--- src/rtl/mult_accumulator.sv ---
// rtl/mult_accumulator.sv - multiply-accumulate stage summing N_TERMS 4x4 products per result
//
// Purpose
//   Accepts unsigned 4-bit operand pairs on a valid/ready handshake, multiplies each pair
//   in an array_multiplier, and sums N_TERMS products into an ACC_W-bit accumulator. The
//   finished sum is held on a result handshake until the sink takes it.
//
// Configuration macro
//   SATURATE_EN : when defined, the accumulator clamps to all-ones on carry-out;
//                 when undefined, it wraps modulo 2**ACC_W. overflow is flagged either way.
//
// Ports
//   clk        in   1      rising-edge clock
//   rst        in   1      synchronous, active-high reset
//   clear      in   1      synchronous abort of the partial sum and any held result
//   in_valid   in   1      operand pair valid
//   in_ready   out  1      pair can be accepted (ACCUM state)
//   a, b       in   4      unsigned multiplicand / multiplier
//   out_valid  out  1      result valid (registered)
//   out_ready  in   1      sink accepts the result
//   acc_out    out  ACC_W  accumulated sum (registered)
//   term_cnt   out  CNT_W  pairs accepted in the current window
//   overflow   out  1      sticky carry-out flag for the current window

module array_multiplier (
    input  logic [3:0] a,
    input  logic [3:0] b,
    output logic [7:0] product
);
    // One shifted partial-product row per multiplier bit, summed down the array.
    always_comb begin
        product = '0;
        for (int i = 0; i < 4; i++) begin
            if (b[i]) begin
                product = product + ({4'b0000, a} << i);
            end
        end
    end
endmodule

module mult_accumulator #(
    parameter int N_TERMS = 4,
    parameter int ACC_W   = 12,
    localparam int CNT_W  = $clog2(N_TERMS + 1)
) (
    input  logic             clk,
    input  logic             rst,
    input  logic             clear,
    input  logic             in_valid,
    output logic             in_ready,
    input  logic [3:0]       a,
    input  logic [3:0]       b,
    output logic             out_valid,
    input  logic             out_ready,
    output logic [ACC_W-1:0] acc_out,
    output logic [CNT_W-1:0] term_cnt,
    output logic             overflow
);
    typedef enum logic {ACCUM = 1'b0, HOLD = 1'b1} state_t;

    state_t             state, state_next;
    logic [ACC_W-1:0]   acc, acc_next;
    logic [CNT_W-1:0]   cnt_next;
    logic [ACC_W-1:0]   acc_out_next;
    logic               out_valid_next;
    logic               overflow_next;

    logic [7:0]         product;
    logic [ACC_W:0]     sum;
    logic               carry;
    logic [ACC_W-1:0]   add_val;
    logic               last_term;

    array_multiplier u_mul (
        .a       (a),
        .b       (b),
        .product (product)
    );

    // One extra bit on the adder exposes the carry-out used for the overflow flag.
    assign sum   = {1'b0, acc} + {1'b0, ACC_W'(product)};
    assign carry = sum[ACC_W];

`ifdef SATURATE_EN
    // Once clamped, any further non-zero product carries again, so the clamp persists.
    assign add_val = carry ? {ACC_W{1'b1}} : sum[ACC_W-1:0];
`else
    assign add_val = sum[ACC_W-1:0];
`endif

    assign last_term = (term_cnt == CNT_W'(N_TERMS - 1));
    assign in_ready  = (state == ACCUM);

    always_comb begin
        state_next     = state;
        acc_next       = acc;
        cnt_next       = term_cnt;
        acc_out_next   = acc_out;
        out_valid_next = out_valid;
        overflow_next  = overflow;
        case (state)
            ACCUM: begin
                if (in_valid) begin
                    overflow_next = overflow | carry;
                    if (last_term) begin
                        acc_out_next   = add_val;
                        out_valid_next = 1'b1;
                        acc_next       = '0;
                        cnt_next       = '0;
                        state_next     = HOLD;
                    end else begin
                        acc_next = add_val;
                        cnt_next = term_cnt + CNT_W'(1);
                    end
                end
            end
            HOLD: begin
                if (out_valid && out_ready) begin
                    out_valid_next = 1'b0;
                    overflow_next  = 1'b0;
                    state_next     = ACCUM;
                end
            end
            default: state_next = ACCUM;
        endcase
    end

    // clear behaves exactly like rst, including dropping a held result.
    always_ff @(posedge clk) begin
        if (rst || clear) begin
            state     <= ACCUM;
            acc       <= '0;
            term_cnt  <= '0;
            acc_out   <= '0;
            out_valid <= 1'b0;
            overflow  <= 1'b0;
        end else begin
            state     <= state_next;
            acc       <= acc_next;
            term_cnt  <= cnt_next;
            acc_out   <= acc_out_next;
            out_valid <= out_valid_next;
            overflow  <= overflow_next;
        end
    end
endmodule
--- config.mk ---
export PLATFORM = ihp-sg13g2
export DESIGN_NAME = mult_accumulator
export DESIGN_NICKNAME = d
export VERILOG_FILES = /design/src/rtl/mult_accumulator.sv
export SDC_FILE = /design/constraint.sdc
export NUM_CORES = 1
export LEC_CHECK = 0
export BUFFER_PORTS_ARGS = -buffer_cell sg13g2_buf_2
export CAP_MARGIN = 5
export CORE_UTILIZATION = 40
export DETAILED_ROUTE_END_ITERATION = 6
export GPL_ROUTABILITY_DRIVEN = 0
export GPL_TIMING_DRIVEN = 0
export RECOVER_POWER = 25
export SETUP_SLACK_MARGIN = 0.4
export SYNTH_ARGS = -nofsm -noshare
export SYNTH_HDL_FRONTEND = slang
export SYNTH_SLANG_ARGS = --single-unit
--- constraint.sdc ---
create_clock -name clk -period 7.1 [get_ports clk]
set_input_delay 1.42 -clock clk [delete_from_list [all_inputs] [get_ports clk]]
set_output_delay 1.42 -clock clk [all_outputs]
set_load 0.005 [all_outputs]
### Word level (Yosys, flattened, before mapping)

Index checks and enable logic that the tools add are counted.

| word-level totals | value |
|---|---|
| flip-flop bits (word level) | 30 |
| input port bits | 13 |
| word-level logic and storage cells | 39 |

| cells by class | value |
|---|---|
| add/sub/neg operators | 5 |
| eq/ne operators | 4 |
| mux-type cells | 16 |
| bitwise operators | 2 |
| reductions and logical operators | 6 |

Operator list:

| operator | number |
|---|---|
| $mux 8 | 3 |
| $add 12x8->13 | 1 |
| $mux 12 | 1 |
| $add 8x5->8 | 1 |
| $add 8x6->8 | 1 |
| $add 8x7->8 | 1 |
| $mux 1 | 7 |
| $pmux 1 s2 | 3 |
| $reduce_and 3->1 | 2 |
| $mux 4 | 1 |
| $ne 2x1->1 const B | 2 |
| $reduce_and 2->1 | 2 |
| $add 3x1->3 const B | 1 |
| $eq 3x2->1 const B | 1 |
| $mux 3 | 1 |
| $ne 2x2->1 const B | 1 |
| $logic_and 1x1->1 | 1 |
| $logic_or 1x1->1 | 1 |
| $not 1->1 | 1 |
| $or 1x1->1 | 1 |

### Longest topological paths before layout

Gate-level depths: netlist of the first run.

| depth | value |
|---|---|
| depth after elaboration | 11 |
| depth in mapped cells | 16 |
| gate-level depth less buffers | 13 |

### Cells and area by module

From an unflattened synthesis of the first run, not the netlist that was laid out.

| second synthesis, totals | value |
|---|---|
| cell total of the unflattened synthesis | 354 |
| area, all modules | 4661.0 um^2 |

Modules (own cells, without submodules):

| module | instances | cells an instance | area an instance (um^2) |
|---|---|---|---|
| mult_accumulator | 1 | 237 | 3436.3 |
| array_multiplier | 1 | 117 | 1224.7 |

### Worst setup path after synthesis of the first run

Ideal clock, no wire load.

| timing | value |
|---|---|
| path kind | input-to-reg |
| from | input port a[3] |
| to | register overflow |
| setup time | 0.138 ns |
| data arrival time | 3.379 ns |
| path slack | 3.584 ns |
| stages on the path | 15 |
| cell sequence | buf_8 > nand2_2 > mux2_1 > o21ai_1 > o21ai_1 > xor2_1 > a221oi_1 > or4_1 > a221oi_1 > nand2_1 > o21ai_1 > or4_1 > buf_8 > nand4_1 > a221oi_1 |

| on the way | value |
|---|---|
| cells in the longest elaborated chain, start to end | 11 |

Ends and longest elaborated chain:

| element | RTL line | text |
|---|---|---|
| start: declaration | 51 | `input logic [3:0] a,` |
| $mux 4 | 34 | `if (b[i]) begin` |
| $add 8x5->8 | 35 | `product = product + ({4'b0000, a} << i);` |
| $mux 8 | 34 |  |
| $add 8x6->8 | 35 |  |
| $mux 8 | 34 |  |
| $add 8x7->8 | 35 |  |
| $mux 8 * | 34 |  |
| $add 12x8->13 * | 81 | `assign sum = {1'b0, acc} + {1'b0, ACC_W'(product)};` |
| $or 1x1->1 * | 104 | `overflow_next = overflow \| carry;` |
| $mux 1 * | 103 | `if (in_valid) begin` |
| $pmux 1 s2 * | 101 | `case (state)` |
| end signal: assignment | 143 | `overflow <= overflow_next;` |
| end: declaration | 57 | `output logic overflow` |

Every way passes the cells marked *; elsewhere a longest branch is shown, timed or not. The select of a mux whose other input is x is not followed.
A chain may end at the register's enable or synchronous reset.

### Final worst setup path of the first run

| timing | value |
|---|---|
| from | input port b[1] |
| to | register overflow |

| on the way | value |
|---|---|
| cells in the longest elaborated chain, start to end | 9 |

Ends and longest elaborated chain:

| element | RTL line | text |
|---|---|---|
| start: declaration | 52 | `input logic [3:0] b,` |
| $mux 8 * | 34 |  |
| $add 8x6->8 | 35 |  |
| $mux 8 * | 34 |  |
| $add 8x7->8 | 35 |  |
| $mux 8 * | 34 |  |
| $add 12x8->13 * | 81 |  |
| $or 1x1->1 * | 104 |  |
| $mux 1 * | 103 |  |
| $pmux 1 s2 * | 101 |  |

Marks and branches as above.

==> metrics.txt, run 1 <==
pre-CTS WS=2.82 ns; Tightest Pin Transition=0.414 ns; max_slew headroom=83.5%; RSZ-0062 raised after global routing=false; Well Taps=0; final setup margin=3.04 ns; synthesized flop and latch total=30; WL final=9.71 mm; sequential area share after synthesis=31.0%; CP Cell Sequence=buf_8, buf_1, buf_8, buf_1, a21oi_1, a221oi_1, xnor2_1, nand2_1, a221oi_1, or4_1, a221oi_1, nand2_1, o21ai_1, or4_1, buf_8, nand4_1, a221oi_1; cell mode on critical path=a221oi_1; Final Skew=0.00747 ns; sum of negative setup slack=0 ns; final setup vio count=0; drt first-iter violations=181; max-fanout violation count=0; max-slew violation count=0; Hold Buf Count CTS=0; Max IR drop VDD=0.000651 V; Residual DRC=0; largest stage delay on the critical path=0.30 ns; I/O pin count=31; via count=2668; Max Clk Rate=246 MHz; yosys warns=1; share of cells above drive strength 1=9.28%; most frequent cells in the layout=44 x buf_1, 35 x o21ai_1, 33 x nor2_1, 33 x nand2_1, 32 x a21oi_1; crit-path max FO=8; post-cts resize count=0; Area Overhead vs Synth=14.8%; number of max-cap violations=0; Die ar.=0.0207 mm2; critical path class=input pin to register; dpl hpwl=7.76 mm; Via density=6.04; fin crit share=57.2%; CTS clk-pin slew, worst paths=0.04 ns; fill count=737; Mapped Area=0.00475 mm2; first-pass GRT wire length=16.1 mm; routed len/inst=22.0 um; Final Instance Area=0.00545 mm2; WP data arrival=4.15 ns; outcome=finished, final reports clean; Final Critical Period=4.06 ns; DR pass1 iterations=4; Starting Density=41.4%; Cell Rows=28; CTS Root Cell=buf_4; final core utilization=47.5%; predominant post-synthesis flop cell=dfrbpq_1; Pleak=392 nW; CTS tree=built; Antenna Nets Post-Route=0; Critical Path Sink Type=register; H-Tree Depth=3; distinct cell type count after synthesis=37; antenna violations before repair=0; Placement Cell Area=0.00533 mm2; worst skew pair latency=0.22 ns; final hold vios=0; CP required=7.18 ns; slowest stage cell, crit path=a221oi_1; vias in the first global route=2669; largest net degree at the start of global routing=9; CP startpoint kind=input pin; post-synthesis cell count=357; I/O Buffers=26; commonest non-fill, non-tap cell in the layout=buf_1; Post-CTS Setup Bufs=0; clk buf depth=2; nets=455; Avg Cell Area, Syn=13.3 um2; global route total overflow=0; clock sink count=30; # diodes=0; total clock buffers created by CTS=9; flop2flop setup slack=4.81 ns; die height=144 um; GR Util All Layers=6.83%; HP Class=register to register; core area=0.0115 mm2; PD cells=73.3 mW/mm2; Die W=144 um
-- worst paths after layout --
kind	depth (start not counted)	start	to
worst max-delay path	17	b[1]	overflow
worst min-delay path	2	acc_out[6]	acc_out[6]
worst max register to register	14	acc[0]	acc[10]
worst min register to register	2	acc_out[6]	acc_out[6]
-- worst max-delay path, delay by kind of cell --
family | cells | cell delay (ns)
xor+xnor | 1 | 0.25
simple gates | 5 | 0.84
buf+inv | 5 | 0.63
compound gates | 6 | 1.02
-- layer usage --
layer   vias to the layer above  global-route usage [%]  routed length, um
Metal1                     1419                       -                  -
Metal2                     1186                    17.3               5040
Metal3                       63                    10.7               4290
Metal4                        0                       0                384
Metal5                        -                       0                  0
-- stage by stage --
step                power, mW  std cells  hold slack [ns]
CTS                     0.401        442            0.296
floorplan               0.294        386            0.274
global placement        0.308        412            0.281
detailed placement      0.311        431            0.285
global route            0.419        442            0.313
finish                  0.399        442            0.289
-- registers in the layout, summed over array words and instances, names as in the netlist --
register	flops
state	1
overflow	1
term_cnt	3
acc_out	12
out_valid	1
acc	12
-- power by group --
part / switching, mW / internal (mW)
registers: 0.00125 / 0.231
clock network: 0.0424 / 0.0471
logic: 0.0459 / 0.0309
-- layout make-up --
type                       instances  area [um2]  share of cell area [%]
sequential                        30        1470                    27.0
clock inverter                     2        10.9                   0.200
buffer                            24         307                    5.62
tie                               30         218                    3.99
timing repair buffer              45         352                    6.46
multi-input combinational        285        2870                    52.6
inverter                          17        94.3                    1.73
clock buffer                       9         131                    2.40
-- logic make-up after synthesis --
kind of cell,count (synthesis),synth area share [%]
flops,30,31.0
compound gates,107,23.6
xor+xnor,20,6.11
other cells,1,0.153
simple gates,155,29.6
buf+inv,41,8.45
mux,3,1.15
-- cell usage after synthesis, types with 11 or more instances --
| cell type | count | area, um2 |
|---|---|---|
| nand3_1 | 20 | 181 |
| a22oi_1 | 11 | 119 |
| buf_1 | 13 | 94.3 |
| nor2_1 | 33 | 240 |
| nand2_1 | 33 | 240 |
| xnor2_1 | 14 | 203 |
| inv_1 | 16 | 87.1 |
| a21oi_1 | 32 | 290 |
| o21ai_1 | 35 | 318 |
| a221oi_1 | 12 | 174 |
| a21o_1 | 16 | 203 |
| dfrbpq_1 | 30 | 1470 |
No activity file was read; power rests on OpenSTA's default activity.
==> inputs of run 2 (changes only) <==
clock period = 3.6 ns   (was 7.1 ns; I/O delays follow)
==> run 2 against run 1 <==
Effect of this change:
- routed wire length rose by 3.4%
- count of clock-buffer cells in the layout stayed put
- critical path depth rose by 3
==> metrics.txt, run 2 (synthesis results as in run 1) <==
outcome=finished, final reports clean; Well Taps=0; Metal2 Wirelength=5.38 mm; Hold Buf Count CTS=0; Non-Filler Instances=460; WL final=10.0 mm; Switching Share=22.6%; largest net degree at the start of global routing=9; total clock buffers created by CTS=9; CP startpoint kind=input pin; sum of negative setup slack=0 ns; Metal4 wire length=296 um; number of max-cap violations=0; worst skew pair latency=0.22 ns; Power Total=0.801 mW; Via density=5.94; CTS tree=built; first-pass GRT wire length=16.4 mm; via count=2732; final setup margin=0.562 ns; pre-CTS WS=0.0183 ns; Final Critical Period=3.04 ns; Max Clk Rate=329 MHz; I/O Buffers=26; WP data arrival=3.13 ns; Min Hold Slack=0.289 ns; Die W=144 um; drt first-iter violations=192; RSZ-0062 raised after global routing=false; crit-path max FO=8; net switching power=0.181 mW; Pleak=385 nW; Regs by FF count=acc: 12 flops, acc_out: 12 flops, term_cnt: 3 flops; I/O pin count=31; die height=144 um; DR pass1 iterations=4; Antenna Nets Post-Route=0; nets=473; PD cells=143 mW/mm2; Area Overhead vs Synth=18.2%; Flop pwr share=57.3%; Critical Path Sink Type=register; max-fanout violation count=0; final hold vios=0; HP Class=register to register; commonest non-fill, non-tap cell in the layout=buf_1; final core utilization=48.9%; Max IR drop VDD=0.00128 V; H-Tree Depth=3; Final Skew=0.00693 ns; share of cells above drive strength 1=12.0%; vias in the first global route=2710; clock sink count=30; global route total overflow=0; Residual DRC=0; core area=0.0115 mm2; fill count=724; Metal3 routed WL=4.36 mm; critical path class=input pin to register; # diodes=0; Placement Cell Area=0.00533 mm2; dpl hpwl=7.76 mm; Tightest Pin Transition=0.408 ns; GR Util All Layers=6.95%; Inst Count DP=431; Clock Power Share=22.0%; multi-input logic area=0.00288 mm2; Die ar.=0.0207 mm2; CTS clk-pin slew, worst paths=0.04 ns; routed len/inst=21.8 um; Reg area=0.00147 mm2; CP required=3.69 ns; final setup vio count=0; fin crit share=84.4%; Cell Int Power=0.619 mW; max_slew headroom=83.7%; max-slew violation count=0; clk buf depth=2; CTS Root Cell=buf_4; Combinational Power Share=20.6%; antenna violations before repair=0; Final Instance Area=0.00561 mm2; Cell Rows=28; Starting Density=41.4%; most frequent cells in the layout=50 x buf_1, 35 x o21ai_1, 33 x nor2_1
-- run 2: area by class of cell --
class	count	share of cell area (%)
clock buffer	9	2.33
multi-input combinational	285	51.3
timing repair buffer	63	8.99
tie	30	3.88
inverter	17	1.68
buffer	24	5.46
sequential	30	26.2
clock inverter	2	0.194
-- run 2: final timing paths --
kind,from,end,slack [ns],cells past startpoint
min reg2reg,acc_out[6],acc_out[6],0.29,2
min,acc_out[6],acc_out[6],0.29,2
max,a[0],acc_out[11],0.56,20
max reg2reg,acc[0],acc_out[11],1.30,15
-- run 2: what timing repair did --
item                                    4_1_cts  5_1_grt
hold endpoints to repair                      0        0
endpoints found under the setup margin        5       13
setup buffers                                 8       10
gates resized for setup                       0        9
pin swaps                                     4       12
-- run 2: per-layer routing --
metal	global-route usage (%)	part of all wire [%]
Metal3	10.8	43
Metal5	0	0
Metal2	17.8	54
Metal4	0	2.9
-- run 2: worst max-delay path: stages --
cell and delay (ns):
buf_2 0.08, buf_8 0.08, buf_1 0.14, buf_1 0.13, buf_2 0.13, a21oi_1 0.05, o21ai_1 0.16, xor2_1 0.18
buf_1 0.10, buf_2 0.09, a21oi_1 0.06, nor4_1 0.16, o21ai_1 0.10, buf_2 0.10, o21ai_1 0.20, a21oi_1 0.15
or4_1 0.25, buf_8 0.11, and4_1 0.09, nor3_1 0.09
-- run 2: power groups by stage --
stage	clock network, mW	logic [mW]	registers (mW)
after floorplan	0	0.115	0.464
after global placement	0	0.143	0.464
after detailed placement	0	0.150	0.464
after CTS	0.181	0.156	0.459
after global routing	0.197	0.184	0.459
final	0.176	0.165	0.459
==> inputs of run 3 (changes only) <==
clock period = 2.8 ns   (was 3.6 ns; I/O delays follow)
==> run 3 against run 2 <==
Effect of this change:
- the run now ends with negative setup slack unresolved
- total power rose by 38%
- worst hold slack lost 0.0036 ns
- core utilization increased by 8.5 points
- routed wire length up 13%
- combinational power rose by 78%
- global-route usage up 0.75 points
- sequential power increased by 29%
- design area up 17%
- cell count is 12% higher
==> metrics.txt, run 3 (synthesis results as in run 1) <==
outcome=finished with violations; failing checks=negative setup slack; crit-path max FO=7; nets=526; via count=3098; Well Taps=0; Area Overhead vs Synth=38.7%; Reg area=0.00147 mm2; WL final=11.3 mm; first-pass GRT wire length=18.2 mm; H-Tree Depth=3; dpl hpwl=7.64 mm; vias in the first global route=2922; Die ar.=0.0207 mm2; RSZ-0062 raised after global routing=true; Inst Count DP=431; Pleak=346 nW; Final Skew=0.00742 ns; worst skew pair latency=0.22 ns; HP Class=register to register; pre-CTS WS=-0.616 ns; most frequent cells in the layout=86 x buf_1, 35 x o21ai_1, 32 x nor2_1; FF-to-FF path depth=18; Hold Buf Count CTS=0; max-slew violation count=0; final hold vios=0; Starting Density=41.4%; Combinational Power Share=26.5%; Metal3 routed WL=4.59 mm; Max IR drop VDD=0.00157 V; DR top layer=Metal5; Switching Share=22.8%; die height=144 um; commonest non-fill, non-tap cell in the layout=buf_1; Cell Int Power=0.854 mW; global route total overflow=0; Metal2 Wirelength=5.96 mm; Metal4 wire length=750 um; Clock Power Share=20.2%; routed len/inst=22.1 um; core area=0.0115 mm2; PD cells=168 mW/mm2; max-fanout violation count=0; critical path class=input pin to register; CP startpoint kind=input pin; clk buf depth=2; Residual DRC=0; Regs by FF count=acc: 12 flops, acc_out: 12 flops, term_cnt: 3 flops; CTS clk-pin slew, worst paths=0.04 ns; CP required=2.87 ns; antenna violations before repair=0; multi-input logic area=0.00296 mm2; CTS Root Cell=buf_4; Hold Path Depth=2; Final Critical Period=2.80 ns; Max Clk Rate=357 MHz; Via density=6.04; final setup vio count=1; GR Util All Layers=7.70%; Critical Path Sink Type=register; drt first-iter violations=277; Non-Filler Instances=513; Die W=144 um; share of cells above drive strength 1=17.2%; Flop pwr share=53.3%; largest net degree at the start of global routing=9; fill count=650; Cell Rows=28; Tightest Pin Transition=0.374 ns; WP data arrival=2.88 ns; I/O pin count=31; Antenna Nets Post-Route=0; clock sink count=30; I/O Buffers=26; total clock buffers created by CTS=9; number of max-cap violations=0; DR pass1 iterations=4; CTS tree=built; # diodes=0; max_slew headroom=85.1%; final setup margin=-0.00205 ns; fin crit share=100%; net switching power=0.253 mW
[run 3: timing repair]
item / 4_1_cts / 5_1_grt
endpoints found under the setup margin: 17 / 17
pin swaps: 44 / 23
setup buffers: 62 / 9
resized for setup: 67 / 9
[run 3: final cells by class]
class,instances,share of cell area [%]
sequential,30,22.3
tie,30,3.31
clock inverter,2,0.165
multi-input combinational,285,45.0
buffer,24,6.83
inverter,17,1.49
timing repair buffer,116,19.0
clock buffer,9,1.98
[run 3: critical path, stage by stage]
cell	delay, ns
buf_16	0.06
buf_16	0.07
buf_16	0.07
buf_16	0.07
a22oi_1	0.11
o21ai_1	0.09
o21ai_1	0.19
xor2_1	0.17
buf_2	0.13
buf_1	0.08
o21ai_1	0.09
nand4_1	0.11
o21ai_1	0.12
buf_2	0.11
o21ai_1	0.07
buf_2	0.09
buf_2	0.08
a21oi_2	0.09
or4_1	0.13
buf_8	0.09
nand4_1	0.12
a221oi_1	0.18
[run 3: stage by stage]
step | setup TNS, ns | cell area (um2) | util, % | hold WS, ns | power [mW]
finish | -0.00205 | 6590 | 57.4 | 0.286 | 1.11
global route | -1.22 | 6590 | 57.4 | 0.310 | 1.16
CTS | 0 | 6490 | 56.5 | 0.292 | 1.09
detailed placement | -5.56 | 5380 | 46.9 | 0.282 | 0.793
global placement | -1.56 | 5240 | 45.7 | 0.278 | 0.783
floorplan | 0 | 5010 | - | 0.274 | 0.747
[run 3: worst paths after layout]
check	start	endpoint	slack (ns)
setup / recovery	a[2]	overflow	-0.002
hold reg to reg	acc_out[6]	acc_out[6]	0.29
setup reg to reg	acc[0]	acc_out[10]	0.47
hold / removal	acc_out[6]	acc_out[6]	0.29
[run 3: power by group through the flow]
stage | Combinational (mW) | Sequential (mW) | Clock, mW
after floorplan | 0.151 | 0.596 | 0
after global routing | 0.319 | 0.590 | 0.248
final | 0.293 | 0.590 | 0.223
after global placement | 0.187 | 0.597 | 0
after detailed placement | 0.196 | 0.597 | 0
after CTS | 0.267 | 0.590 | 0.228
[run 3: metal layers]
| metal | vias to the layer above | global-route usage (%) |
|---|---|---|
| Metal5 | - | 0 |
| Metal4 | 2 | 0.0905 |
| Metal1 | 1574 | - |
| Metal2 | 1377 | 20.6 |
| Metal3 | 145 | 11.2 |
